`src/rtl/mul_arbiter.sv`:
```
// mul_arbiter: round-robin arbiter that lets two requesters share one
// sequential multiplier, with a run timeout.
//
// Ports
//   clk, Reset                 clock, async active-high reset
//   i_req0/1, i_a0/b0, i_a1/b1 level requests and their operands
//   o_gnt0/1                   requester owns the multiplier (LOAD..DONE)
//   o_done0/1                  one-cycle completion pulse
//   o_err                      timeout flag, valid with the done pulse
//   o_result                   product of the last completed transaction
//   o_busy                     high outside IDLE
//   o_m_reset, o_m_run         load strobe / run enable to the multiplier
//   o_m_multiplicand/_multiplier  operands latched at grant
//   i_m_ready, i_m_product     multiplier completion flag and product
module mul_arbiter #(
    parameter int unsigned WIDTH   = 32,
    parameter int unsigned TIMEOUT = 40
) (
    input  logic                 clk,
    input  logic                 Reset,
    input  logic                 i_req0,
    input  logic                 i_req1,
    input  logic [WIDTH-1:0]     i_a0,
    input  logic [WIDTH-1:0]     i_b0,
    input  logic [WIDTH-1:0]     i_a1,
    input  logic [WIDTH-1:0]     i_b1,
    output logic                 o_gnt0,
    output logic                 o_gnt1,
    output logic                 o_done0,
    output logic                 o_done1,
    output logic                 o_err,
    output logic [2*WIDTH-1:0]   o_result,
    output logic                 o_busy,
    output logic                 o_m_reset,
    output logic                 o_m_run,
    output logic [WIDTH-1:0]     o_m_multiplicand,
    output logic [WIDTH-1:0]     o_m_multiplier,
    input  logic                 i_m_ready,
    input  logic [2*WIDTH-1:0]   i_m_product
);

    localparam int unsigned CW = (TIMEOUT < 2) ? 1 : $clog2(TIMEOUT + 1);

    typedef enum logic [1:0] {
        S_IDLE = 2'd0,
        S_LOAD = 2'd1,
        S_RUN  = 2'd2,
        S_DONE = 2'd3
    } state_t;

    state_t               r_state;
    state_t               w_next;
    logic                 w_pick1;
    logic                 w_timeout;
    logic                 r_last1;
    logic [CW-1:0]        r_cnt;
    logic                 r_gnt0;
    logic                 r_gnt1;
    logic                 r_done0;
    logic                 r_done1;
    logic                 r_err;
    logic [2*WIDTH-1:0]   r_result;
    logic                 r_busy;
    logic                 r_m_reset;
    logic                 r_m_run;
    logic [WIDTH-1:0]     r_mcand;
    logic [WIDTH-1:0]     r_mplier;

    // Requester 1 wins when alone, or on a tie when requester 0 was served last.
    assign w_pick1   = i_req1 & (~i_req0 | ~r_last1);
    // Current RUN cycle is the TIMEOUT-th one.
    assign w_timeout = (r_cnt == CW'(TIMEOUT - 1));

    // State register.
    always_ff @(posedge clk or posedge Reset) begin
        if (Reset) begin
            r_state <= S_IDLE;
        end else begin
            r_state <= w_next;
        end
    end

    // Next-state logic; requests are only looked at in IDLE.
    always_comb begin
        w_next = r_state;
        case (r_state)
            S_IDLE: if (i_req0 || i_req1) w_next = S_LOAD;
            S_LOAD: w_next = S_RUN;
            S_RUN:  if (i_m_ready || w_timeout) w_next = S_DONE;
            S_DONE: w_next = S_IDLE;
            default: w_next = S_IDLE;
        endcase
    end

    // Registered outputs and datapath; strobes are decoded from the next state
    // so they line up with the state they belong to.
    always_ff @(posedge clk or posedge Reset) begin
        if (Reset) begin
            r_last1   <= 1'b1;
            r_cnt     <= '0;
            r_gnt0    <= 1'b0;
            r_gnt1    <= 1'b0;
            r_done0   <= 1'b0;
            r_done1   <= 1'b0;
            r_err     <= 1'b0;
            r_result  <= '0;
            r_busy    <= 1'b0;
            r_m_reset <= 1'b0;
            r_m_run   <= 1'b0;
            r_mcand   <= '0;
            r_mplier  <= '0;
        end else begin
            r_m_reset <= (w_next == S_LOAD);
            r_m_run   <= (w_next == S_RUN);
            r_busy    <= (w_next != S_IDLE);
            r_done0   <= 1'b0;
            r_done1   <= 1'b0;
            case (r_state)
                S_IDLE: begin
                    if (w_next == S_LOAD) begin
                        r_gnt0   <= ~w_pick1;
                        r_gnt1   <= w_pick1;
                        r_mcand  <= w_pick1 ? i_a1 : i_a0;
                        r_mplier <= w_pick1 ? i_b1 : i_b0;
                    end
                end
                S_LOAD: begin
                    r_cnt <= '0;
                end
                S_RUN: begin
                    r_cnt <= r_cnt + CW'(1);
                    if (w_next == S_DONE) begin
                        r_done0  <= r_gnt0;
                        r_done1  <= r_gnt1;
                        // m_ready wins over a simultaneous timeout.
                        r_err    <= ~i_m_ready;
                        r_result <= i_m_ready ? i_m_product : '0;
                    end
                end
                S_DONE: begin
                    r_last1 <= r_gnt1;
                    r_gnt0  <= 1'b0;
                    r_gnt1  <= 1'b0;
                end
                default: begin
                    r_gnt0 <= 1'b0;
                    r_gnt1 <= 1'b0;
                end
            endcase
        end
    end

    assign o_gnt0           = r_gnt0;
    assign o_gnt1           = r_gnt1;
    assign o_done0          = r_done0;
    assign o_done1          = r_done1;
    assign o_err            = r_err;
    assign o_result         = r_result;
    assign o_busy           = r_busy;
    assign o_m_reset        = r_m_reset;
    assign o_m_run          = r_m_run;
    assign o_m_multiplicand = r_mcand;
    assign o_m_multiplier   = r_mplier;

endmodule
```
`config.mk`:
```
export PLATFORM = asap7
export DESIGN_NAME = mul_arbiter
export DESIGN_NICKNAME = d
export VERILOG_FILES = /design/src/rtl/mul_arbiter.sv
export SDC_FILE = /design/constraint.sdc
export NUM_CORES = 1
export LEC_CHECK = 0
export ABC_CLOCK_PERIOD_IN_PS = 880
export BUFFER_PORTS_ARGS = -buffer_cell BUFx4_ASAP7_75t_R
export CORE_UTILIZATION = 45
export CORNER = BC
export DETAILED_ROUTE_END_ITERATION = 6
export PLACE_DENSITY_LB_ADDON = 0.2
export SYNTH_ARGS = -nofsm -noshare
export SYNTH_HDL_FRONTEND = slang
export SYNTH_SLANG_ARGS = --single-unit
export TNS_END_PERCENT = 20
```
`constraint.sdc`:
```
# times in ps, capacitances in fF
create_clock -name clk -period 880 [get_ports clk]
set_clock_uncertainty 10 [all_clocks]
set_input_delay 44 -clock clk [delete_from_list [all_inputs] [get_ports clk]]
set_output_delay 44 -clock clk [all_outputs]
set_load 2 [all_outputs]
```
`asap7_excerpts/config.mk`:
```
# Some lines of asap7/config.mk
# A value set with ?= is a default, which the design's own settings replace.
export DONT_USE_CELLS          = *x1p*_ASAP7* *xp*_ASAP7*
export DONT_USE_CELLS          += SDF* ICG*
export IO_PLACER_H             ?= M4
export IO_PLACER_V             ?= M5
export MIN_ROUTING_LAYER       ?= M2
export MIN_CLK_ROUTING_LAYER   ?= M4
export MAX_ROUTING_LAYER       ?= M7
```
`asap7_excerpts/tech.lef`:
```
# Some lines of asap7/lef/asap7_tech_1x_201209.lef
LAYER M2
  TYPE ROUTING ;
  DIRECTION HORIZONTAL ;
  WIDTH 0.018 ;
  PITCH 0.045 0.036 ;
END M2
LAYER M3
  TYPE ROUTING ;
  DIRECTION VERTICAL ;
  PITCH 0.036 ;
  WIDTH 0.018 ;
END M3
LAYER M4
  TYPE ROUTING ;
  DIRECTION HORIZONTAL ;
  PITCH 0.048 ;
  WIDTH 0.024 ;
END M4
LAYER M5
  TYPE ROUTING ;
  DIRECTION VERTICAL ;
  PITCH 0.048 ;
  WIDTH 0.024 ;
END M5
LAYER M6
  TYPE ROUTING ;
  DIRECTION HORIZONTAL ;
  PITCH 0.064 ;
  WIDTH 0.032 ;
END M6
LAYER M7
  TYPE ROUTING ;
  DIRECTION VERTICAL ;
  PITCH 0.064 ;
  WIDTH 0.032 ;
  TYPE ROUTING ;
  DIRECTION VERTICAL ;
END M7
# Some lines of asap7/lef/asap7sc7p5t_28_R_1x_220121a.lef
SITE asap7sc7p5t
  CLASS CORE ;
  SIZE 0.054 BY 0.270 ;
END asap7sc7p5t
```
`asap7_excerpts/setRC.tcl`:
```
# Some lines of asap7/setRC.tcl
# kohm/um and fF/um, for estimates until the routed wires are extracted.
set_layer_rc -layer M2 -resistance 4.62311E-02 -capacitance 1.84542E-01
set_layer_rc -layer M3 -resistance 3.63251E-02 -capacitance 1.53955E-01
set_layer_rc -layer M4 -resistance 2.03083E-02 -capacitance 1.89434E-01
set_layer_rc -layer M5 -resistance 1.93005E-02 -capacitance 1.71593E-01
set_layer_rc -layer M6 -resistance 1.18619E-02 -capacitance 1.76146E-01
set_layer_rc -layer M7 -resistance 1.25311E-02 -capacitance 1.47030E-01
set_wire_rc -signal -resistance 3.23151E-02 -capacitance 1.73323E-01
set_wire_rc -clock -resistance 5.13971E-02 -capacitance 1.44549E-01
```
`asap7_excerpts/cells.lib`:
```
/* Excerpt of the cell library that the flow read, with its values unchanged. It holds, for a
   selection of cell families, the type with the most total area after synthesis of the first run.
   Some cells of the worst setup path after synthesis of the first run are included. Delay tables
   are given for some arcs of that path. Further tables are examples, with their first few index
   points only. All files have the units and conditions of the first. Other cells, attributes and
   tables are omitted. */
/* asap7/lib/NLDM/asap7sc7p5t_AO_RVT_FF_nldm_211120.lib.gz */
library (asap7sc7p5t_AO_RVT_FF_nldm_211120) {
  delay_model : table_lookup;
  capacitive_load_unit (1,ff);
  leakage_power_unit : "1pW";
  time_unit : "1ps";
  voltage_unit : "1V";
  nom_temperature : 0;
  nom_voltage : 0.77;
  operating_conditions (PVT_0P77V_0C) {
    process : 1;
    temperature : 0;
    voltage : 0.77;
  }
  power_lut_template (power_template_7x7_x1) {
    variable_1 : input_transition_time;
    variable_2 : total_output_net_capacitance;
  }
  cell (AO222x2_ASAP7_75t_R) {
    area : 0.17496;
    leakage_power () {
      value : 140.366;
    }
    pin (Y) {
      direction : output;
      function : "(A1 * A2) + (B1 * B2) + (C1 * C2)";
      internal_power () {
        related_pin : "C2";
        when : "(!A1 * !A2 * !B1 * !B2 * C1)";
        rise_power (power_template_7x7_x1) {
          index_1 ("5, 10");
          index_2 ("1.44, 2.88");
          values ( \
            "0.223558, 0.2318", \
            "0.218839, 0.226935" \
          );
        }
      }
    }
    pin (A1) {
      direction : input;
      capacitance : 0.612009;
    }
    pin (A2) {
      direction : input;
      capacitance : 0.577875;
    }
    pin (B1) {
      direction : input;
      capacitance : 0.608173;
    }
    pin (B2) {
      direction : input;
      capacitance : 0.561761;
    }
    pin (C1) {
      direction : input;
      capacitance : 0.652363;
    }
    pin (C2) {
      direction : input;
      capacitance : 0.609353;
    }
  }
}
/* asap7/lib/NLDM/asap7sc7p5t_INVBUF_RVT_FF_nldm_220122.lib.gz */
library (asap7sc7p5t_INVBUF_RVT_FF_nldm_211120) {
  cell (BUFx2_ASAP7_75t_R) {
    area : 0.0729;
    leakage_power () {
      value : 86.9786;
    }
    pin (Y) {
      direction : output;
      function : "A";
    }
    pin (A) {
      direction : input;
      capacitance : 0.577042;
    }
  }
  cell (INVx1_ASAP7_75t_R) {
    area : 0.04374;
    leakage_power () {
      value : 32.6162;
    }
    pin (Y) {
      direction : output;
      function : "!A";
    }
    pin (A) {
      direction : input;
      capacitance : 0.683716;
    }
  }
}
/* asap7/lib/NLDM/asap7sc7p5t_SIMPLE_RVT_FF_nldm_211120.lib.gz */
library (asap7sc7p5t_SIMPLE_RVT_FF_nldm_250407) {
  lu_table_template (delay_template_7x7) {
    variable_1 : input_net_transition;
    variable_2 : total_output_net_capacitance;
  }
  cell (NOR2x1_ASAP7_75t_R) {
    area : 0.08748;
    cell_leakage_power : 45.8729;
    leakage_power () {
      value : 45.8729;
    }
    pin (Y) {
      direction : output;
      function : "(!A * !B)";
      timing () {
        related_pin : "A";
        timing_sense : negative_unate;
        timing_type : combinational;
        cell_fall (delay_template_7x7) {
          index_1 ("5, 10, 20, 40, 80, 160, 320");
          index_2 ("0.72, 1.44, 2.88, 5.76, 11.52, 23.04, 46.08");
          values ( \
            "6.96654, 8.75091, 12.1944, 18.948, 32.341, 59.0431, 112.399", \
            "8.47459, 10.2766, 13.7406, 20.5226, 33.9263, 60.629, 113.963", \
            "10.7685, 13.0528, 16.8839, 23.7075, 37.1277, 63.8568, 117.242", \
            "13.8616, 16.8677, 21.8466, 29.9675, 43.6113, 70.3589, 123.718", \
            "18.0619, 21.9238, 28.4973, 39.1519, 55.9191, 83.3349, 136.721", \
            "23.8376, 28.8276, 37.3514, 51.4132, 73.4674, 107.691, 162.808", \
            "31.9482, 38.4618, 49.5851, 67.7862, 96.8577, 141.957, 211.3" \
          );
        }
      }
    }
    pin (A) {
      direction : input;
      capacitance : 1.08944;
    }
    pin (B) {
      direction : input;
      capacitance : 1.10419;
    }
  }
}
/* asap7/lib/NLDM/asap7sc7p5t_SEQ_RVT_FF_nldm_220123.lib */
library (asap7sc7p5t_SEQ_RVT_FF_nldm_220123) {
  lu_table_template (delay_template_7x7) {
    variable_1 : input_net_transition;
    variable_2 : total_output_net_capacitance;
  }
  power_lut_template (passive_power_template_7x1) {
    variable_1 : input_transition_time;
  }
  cell (DFFASRHQNx1_ASAP7_75t_R) {
    area : 0.37908;
    leakage_power () {
      value : 190.671;
    }
    pin (QN) {
      direction : output;
      function : "IQN";
      timing () {
        related_pin : "CLK";
        timing_sense : non_unate;
        timing_type : rising_edge;
        cell_rise (delay_template_7x7) {
          index_1 ("5, 10, 20, 40, 80, 160, 320");
          index_2 ("0.72, 1.44, 2.88, 5.76, 11.52, 23.04, 46.08");
          values ( \
            "36.9439, 40.4758, 46.3054, 55.9834, 72.4464, 103.23, 163.707", \
            "38.459, 42.001, 47.8334, 57.5094, 74.0094, 104.727, 165.441", \
            "41.1668, 44.7092, 50.5411, 60.2201, 76.7139, 107.432, 168.159", \
            "45.1073, 48.6359, 54.4694, 64.1477, 80.6348, 111.372, 172.001", \
            "50.24, 53.786, 59.6159, 69.2883, 85.7843, 116.456, 177.253", \
            "56.9003, 60.432, 66.263, 75.9417, 92.3965, 123.158, 183.723", \
            "64.9872, 68.507, 74.3301, 83.9773, 100.474, 131.281, 191.669" \
          );
        }
      }
    }
    pin (CLK) {
      direction : input;
      capacitance : 0.503152;
      internal_power () {
        when : "(!D * !RESETN * !SETN * !QN)";
        rise_power (passive_power_template_7x1) {
          index_1 ("5, 10");
          values ( \
            "0.3345, 0.32966" \
          );
        }
      }
    }
    pin (D) {
      direction : input;
      capacitance : 0.623429;
    }
    pin (RESETN) {
      direction : input;
      capacitance : 0.802909;
    }
    pin (SETN) {
      direction : input;
      capacitance : 1.16446;
    }
    ff (IQN,IQNN) {
      clear : "!SETN";
      clocked_on : "CLK";
      next_state : "!D";
      preset : "!RESETN";
    }
  }
}
```
Cells and area after synthesis of the first run, for the excerpt's cell types
{"cell_type": "DFFASRHQNx1", "count": 145, "total_area_um2": 54.967}
{"cell_type": "AO222x2", "count": 64, "total_area_um2": 11.197}
{"cell_type": "INVx1", "count": 146, "total_area_um2": 6.386}
{"cell_type": "NOR2x1", "count": 70, "total_area_um2": 6.124}
{"cell_type": "BUFx2", "count": 30, "total_area_um2": 2.187}
{"cell_type": "types not in the excerpt (23)", "count": 122, "total_area_um2": 15.571}
{"cell_type": "all cells", "count": 577, "total_area_um2": 96.432}

Worst setup path after synthesis of the first run, arc by arc
Ideal clock, no wire load.
{"block": "synth_path_start", "kind": "flip-flop to flip-flop", "launch_clk_at_ps": 0.0}
{"cell_type": "DFFASRHQNx1", "pins": "CLK -> QN", "edge_in_out": "rise -> rise", "input_slew_ps": 0.0, "load_cap_fF": 3.83, "arc_delay_ps": 48.0, "t_out_ps": 48.0}
{"cell_type": "NOR2x1", "pins": "A -> Y", "edge_in_out": "rise -> fall", "input_slew_ps": 32.9, "load_cap_fF": 2.90, "arc_delay_ps": 20.1, "t_out_ps": 68.1}
{"cell_type": "AND3x1", "pins": "C -> Y", "edge_in_out": "fall -> fall", "input_slew_ps": 23.8, "load_cap_fF": 3.20, "arc_delay_ps": 23.1, "t_out_ps": 91.2}
{"cell_type": "NAND2x1", "pins": "A -> Y", "edge_in_out": "fall -> rise", "input_slew_ps": 18.3, "load_cap_fF": 1.15, "arc_delay_ps": 13.2, "t_out_ps": 104.4}
{"cell_type": "BUFx2", "pins": "A -> Y", "edge_in_out": "rise -> rise", "input_slew_ps": 14.6, "load_cap_fF": 5.08, "arc_delay_ps": 21.1, "t_out_ps": 125.4}
{"cell_type": "BUFx2", "pins": "A -> Y", "edge_in_out": "rise -> rise", "input_slew_ps": 18.1, "load_cap_fF": 5.41, "arc_delay_ps": 22.5, "t_out_ps": 147.9}
{"cell_type": "AO22x1", "pins": "B1 -> Y", "edge_in_out": "rise -> rise", "input_slew_ps": 19.1, "load_cap_fF": 0.62, "arc_delay_ps": 17.1, "t_out_ps": 165.1}
{"block": "synth_capture", "arrival_time_ps": 165.1, "required_ps": 855.2, "slack_ps": 690.1}

==> results.md, run 1 <==
- Period utilization: a little over a third
- Placed cells: ~1,100
- DRT Pass-1 Iters: 4
- CTS H-tree lvls: 4
- Total CTS buffers: 17
- Post-synthesis cell count: between 500 and 600
- Share of cells above drive strength 1: between 50% and 60%
- Antenna Nets Post-Route: 0
- Post-synth top area share: a little under three fifths
- RR Startpoint: r_state[0]
- Reg-to-reg slack, setup: 561 ps
- Initial DRC count: between 200 and 250
- Final setup vio count: 0
- Nets: 1,443
- Tmin final: about 320 ps
- Maximum vdd ir drop: slightly below 3000 uV
- Die X: approximately 17 microns
- Power Dens Cells: ~9500 nW/um^2
- Bufs on Longest Clock Path: 2
- Finished Cell Area: 156.5 sq um
- M2 WL: roughly 850 microns
- Critical path peak fanout: 43
- Core footprint: roughly 210 sq um
- Clock transition at path regs: between 10 and 15 ps
- Total chip power: approximately 1.5 mW
- Synth warn: 1
- R2r endpoint: o_m_multiplier[7]
- Crit. End Element: register
- Pin count of the biggest net entering global routing: roughly 130
- Std-Cell Rows: 53
- HP Class: in2reg
- Final Max Slew Viols: 0
- Area of the multi-input gates: 30.28 sq um
- Hold Path Cell Cnt: 3
- Most common cell after layout, fill and taps aside: BUFx4
- Final GP Congestion: about 0.57
- Largest cells by area after synthesis: DFFASRHQNx1 57%, AO222x2 12%, AO22x1 7.3%
- Register area share after synthesis: roughly 57%
- M3 wire length: around 1.3 mm
- #FFs+latches synth: between 100 and 150
- RSZ-0062 raised after global routing: no
- Starting Density: around 46%
- Outcome: finished, final reports clean
- Arrival time of the worst setup path: ~360 ps
- FMAX: 3.135 GHz
- Critical Path RT: about 920 ps
- Post-synthesis instance area: 96.43 sq um
- Hpwl dp: 1.884 mm
- Post-Route Setup TNS: 0 ps
- Reg2Reg Depth: 5
- Worst setup path category: reg2reg
- M4 wire len: slightly above 400 microns
- DR WL/cell: about 2 microns
- Clock sink count: roughly 150
- Worst skew pair latency: just over 60 ps
- Top-Level Pins: about 330
- Die area: between 200 and 300 sq um
- Fin. Hold Viols: 0
- Total track usage: a little under an eighth
- Hold EP: o_result[43]
- Via count: around 8,600
- Die Y: around 17 microns
- GR Overflow Total: 0
- Worst-margin pin slew: between 200 and 300 ps
- Reg area: between 50 and 60 sq um
- Hold_sp: i_m_product[43]
- First-pass GRT wire length: about 4.2 mm
- Area leader, netlist: DFFASRHQNx1
- Vias in the first global route: around 8,000
- Yosys cell types: 28
- Buffers on Ports: approximately 330
- Slew margin rel.: a little under a tenth
- N_diodes: 0
- Fillers: approximately 920
- Vias per cell: around 6.3
- Synth Area per Inst: 0.1671 sq um
- Max cap viols: 0
- Startpoint Class: register
- Synth-to-Final Area Change: 62.28%
- Clock root cell: BUFx4
- Drt drc: 0
- Most frequent cells in the layout: 333 x BUFx4, 216 x BUFx2, 145 x INVx1, 145 x DFFASRHQNx1, 145 x TIEHIx1
- Finished Layout Cells: between 1,000 and 1,500
- Pleak: roughly 73 nW
- Final WL: about 2.8 mm
- CTS tree: done
- Cell area after placement: roughly 140 sq um
- Finished Core Util: 75.00%
[critical path: stages, from the launching register on]
cell	delay, ps
DFFASRHQNx1	82
AND2x4	26
AND3x1	61
BUFx3	48
AO222x2	35
BUFx2	14
[routing by layer]
metal	global-route usage, %	vias up
M3	21.69	741
M5	6.484	2
M6	0	0
M7	0	-
M1	-	3163
M2	24.32	4496
M4	6.628	225
[worst max path at each step]
stage	slack, ps	from	cells past startpoint	endpoint
finish	561	r_state[0]	5	o_m_multiplier[7]
CTS	576	r_state[0]	5	o_m_multiplier[11]
detailed placement	591	r_state[1]	3	o_result[62]
global route	552	r_state[1]	3	o_result[3]
global placement	594	r_state[0]	4	o_m_multiplicand[13]
floorplan	449	Reset	1	r_last1
[cell usage after synthesis (all sizes together)]
cell	count
AO21	9
OA21	1
NAND2	4
DFFASRHQN	145
AND5	1
XOR2	1
OR5	1
AO22	64
AO32	1
XNOR2	4
INV	147
OA211	2
AO222	64
AND3	9
OR3	1
NOR2	70
BUF	45
AND4	1
AND2	2
TIEHI	1
AOI21	4
[area by class of cell]
| type | instances | share of cell area (%) |
|---|---|---|
| sequential | 145 | 35.13 |
| tap | 106 | 1.975 |
| timing repair buffer | 551 | 31.89 |
| multi-input combinational | 239 | 19.35 |
| inverter | 147 | 4.137 |
| clock buffer | 25 | 3.168 |
| clock inverter | 5 | 0.2981 |
| tie | 145 | 4.053 |
[kinds of logic (layout without fill, tap and decap cells)]
kind of cell	after synthesis	after routing	synth area share [%]
compound gates	145	145	22.24
xor+xnor	5	5	0.8316
buf+inv	192	728	11.67
flops	145	145	57.00
other cells	1	145	0.04536
simple gates	89	89	8.210
[timing repair]
action / 4_1_cts / 5_1_grt
hold buffers: 194 / 21
resized for setup: 0 / 0
setup buffers: 0 / 0
hold endpoints to repair: 129 / 21
[registers in the layout (all words and copies together) (netlist names)]
name              cells
o_result             64
o_m_multiplicand     32
o_m_multiplier       32
r_cnt                 6
r_state               2
o_busy                1
o_done0               1
o_done1               1
o_err                 1
o_gnt0                1
o_gnt1                1
o_m_reset             1
o_m_run               1
r_last1               1
[power by group]
group	total, mW	leakage [nW]	switching, mW	internal [mW]
combinational	0.756	52.0	0.305	0.451
sequential	0.477	16.4	0.0710	0.406
clock	0.260	5.06	0.0994	0.160
total	1.49	73.5	0.476	1.02
[per-stage QoR]
step | setup slack [ps] | hold slack [ps]
final | 561.0 | 3.018
after detailed placement | 590.8 | 29.89
after floorplan | 449.2 | 28.23
after global routing | 552.2 | 0.06563
after CTS | 575.7 | 0.7696
after global placement | 593.8 | 29.85
(Power assumes the default switching activity.)
==> run 2, diff against run 1 <==
Settings changed: ABC_CLOCK_PERIOD_IN_PS 880 to 280, CORE_UTILIZATION 45 to 44.
Clock period 880 ps to 280 ps, I/O delays scaled along.
==> run 2 against run 1 <==
Against the previous run: fmax up 19%; largest power group unchanged; utilization is 8.6 points higher; worst setup slack worse by 550 ps; combinational power grew to 3.6 times the previous value; the run now ends with negative hold slack unresolved; largest cell class is now non-clock buffers; final area up 15%; sequential power rose to 3.1 times the previous value.
==> results.md, run 2 (synthesis gave the netlist of run 1 again) <==
- Hold_sp: i_b0[23]
- Reg-to-reg slack, setup: 12 ps (-549 ps)
- Final Max Slew Viols: 0 (unchanged)
- HP Class: in2reg
- DR WL/cell: 2.126 microns (+4.6%)
- Total track usage: 12.07% (+0.22 points)
- Crit. End Element: register
- Initial DRC count: 203 (-1.9%)
- Final WL: 3.570 mm (+29%)
- CTS H-tree lvls: 4 (unchanged)
- Int Power: 3.337 mW (+230%)
- Core footprint: 214.9 sq um (+3.0%)
- Die area: 282.4 sq um (+2.0%)
- Fillers: 731 (-20%)
- Finished Cell Area: 179.7 sq um (+15%)
- Cell area after placement: 136.9 sq um (+1.1%)
- Clock root cell: BUFx4
- Total CTS buffers: 17 (unchanged)
- Share of cells above drive strength 1: 62.51% (+9.4 points)
- Drt drc: 0 (unchanged)
- Post-CTS Resized: 0 (unchanged)
- Vias per cell: 6.254 (-1.2%)
- Arrival time of the worst setup path: 315 ps (-41 ps)
- Hold Path Cell Cnt: 2 (-1)
- CTS tree: done
- Flop pwr share: 30.0% (-1.9 points)
- Outcome: complete, but fails checks
- Slew margin rel.: 63.04% (+54 points)
- Critical Path RT: 326 ps (-590 ps)
- Most frequent cells in the layout: 517 x BUFx2, 333 x BUFx4, 145 x INVx1, 145 x DFFASRHQNx1, 145 x TIEHIx1
- N_diodes: 0 (unchanged)
- Largest register FFs: 64 (unchanged)
- Die X: 16.80 microns (+1.0%)
- Final hold slack: -34.68 ps (-37.69 ps)
- Hold EP: o_m_multiplier[23]
- Buffers on Ports: 332 (unchanged)
- Nets: 1,755 (+22%)
- Bufs on Longest Clock Path: 2 (unchanged)
- RR Startpoint: r_state[1]
- Vias in the first global route: 8,517 (+4.5%)
- Final setup vio count: 0 (unchanged)
- Failing checks: negative hold slack
- R2r endpoint: o_m_multiplicand[12]
- Reg2Reg Depth: 6 (+1)
- Worst setup path category: reg2reg
- Clock sink count: 145 (unchanged)
- Worst-margin pin slew: 118.3 ps (-172.3 ps)
- Clock transition at path regs: 14 ps (about the same)
- Pin count of the biggest net entering global routing: 67 (-49%)
- Hpwl dp: 1.938 mm (+2.9%)
- Most common cell after layout, fill and taps aside: BUFx2
- DRT Pass-1 Iters: 4 (unchanged)
- GR Overflow Total: 0 (unchanged)
- Max cap viols: 0 (unchanged)
- Via count: 10,501 (+22%)
- Antenna Nets Post-Route: 0 (unchanged)
- Sw frac: 33.30% (+1.4 points)
- Fin. Hold Viols: 36 (+36)
- Synth-to-Final Area Change: 86.35%
- Period utilization: 95.80% (+60 points)
- First-pass GRT wire length: 4.342 mm (+3.2%)
- Post-Route Setup TNS: 0 ps (unchanged)
- Clk pwr share: 15.6% (-1.8 points)
- Top-Level Pins: 333 (unchanged)
- Power Dens Cells: 27,840 nW/um^2 (+190%)
- Std-Cell Rows: 54 (+1.9%)
- Pleak: 87.76 nW (+19%)
- Power share of the combinational group: 54.4% (+3.7 points)
- Critical path peak fanout: 65 (+51%)
- Startpoint Class: register
- Maximum vdd ir drop: 8646 uV (+200%)
- Final GP Congestion: 0.5825 (+2.3%)
- Tmin final: 268.2 ps (-50.77 ps)
- RSZ-0062 raised after global routing: no
- Starting Density: 44.87% (-1.4 points)
- Die Y: 16.80 microns (+1.0%)
- FMAX: 3.728 GHz (+19%)
- Switching power: 1.666 mW (+250%)
- Worst skew pair latency: 64 ps (+2 ps)
-- run 2: changes by cell type in the layout (fill, tap and decap cells not counted) --
cell,change
INVx5,+1
BUFx12,-3
BUFx3,+2
BUFx6f,+9
BUFx2,+301
INVx4,+2
INVx3,+2
-- run 2: power by group through the flow --
stage | logic, mW | registers [mW] | clock network, mW
2_1_floorplan | 1.35 | 1.47 | 0
3_5_place_dp | 2.09 | 1.50 | 0
6_report | 2.72 | 1.50 | 0.780
4_1_cts | 2.40 | 1.48 | 0.779
3_3_place_gp | 2.08 | 1.49 | 0
5_1_grt | 2.81 | 1.52 | 0.804
-- run 2: final cells by class --
cell class / count / area, sq um / share of cell area [%]
Timing Repair Buffer: 863 / 73.34 / 40.81
Sequential cell: 145 / 54.97 / 30.59
Multi-Input combinational cell: 239 / 30.28 / 16.85
Inverter: 147 / 6.474 / 3.602
Tie cell: 145 / 6.342 / 3.529
Clock buffer: 22 / 4.257 / 2.369
Tap cell: 108 / 3.149 / 1.753
Clock inverter: 10 / 0.8894 / 0.4949
-- run 2: worst max-delay path: stages (launching register included) --
cell         delay [ps]
DFFASRHQNx1          59
BUFx3                25
AND2x4               17
OA211x2              28
BUFx6f               23
AO222x2              51
BUFx2                15
-- run 2: worst max-delay path by stage --
stage / startpoint / endpoint / slack, ps / cells past startpoint
global route: r_state[1] / o_m_multiplicand[0] / 16 / 7
floorplan: Reset / r_last1 / 65 / 1
detailed placement: r_state[1] / o_m_multiplier[15] / 55 / 5
finish: r_state[1] / o_m_multiplicand[12] / 12 / 6
CTS: r_state[1] / o_m_multiplicand[0] / 42 / 6
global placement: r_state[1] / o_m_multiplier[8] / 56 / 5
-- run 2: timing repair --
item | 4_1_cts | 5_1_grt
hold endpoints to repair | 162 | 131
hold buffers | 235 | 281
setup buffers | 0 | 0
-- run 2: layer usage --
layer  track usage (%)  vias to the layer above  routed length (microns)
M2               24.66                     5396                      995
M1                   -                     3789                        -
M7                   0                        -                        0
M6                   0                        0                        0
M4               6.870                      236                      526
M3               22.27                     1080                     1807
M5               6.353                        0                      240
-- run 2: per-stage QoR --
step	worst slack, ps	total power, mW	util, %	instances	hold WS [ps]
floorplan	64.88	2.820	-	721	7.413
detailed placement	54.87	3.589	63.71	1131	25.03
global route	16.26	5.129	83.60	1679	-37.57
CTS	41.71	4.661	74.07	1398	-38.54
global placement	56.13	3.572	63.71	1131	24.77
finish	11.75	5.003	83.60	1679	-34.68
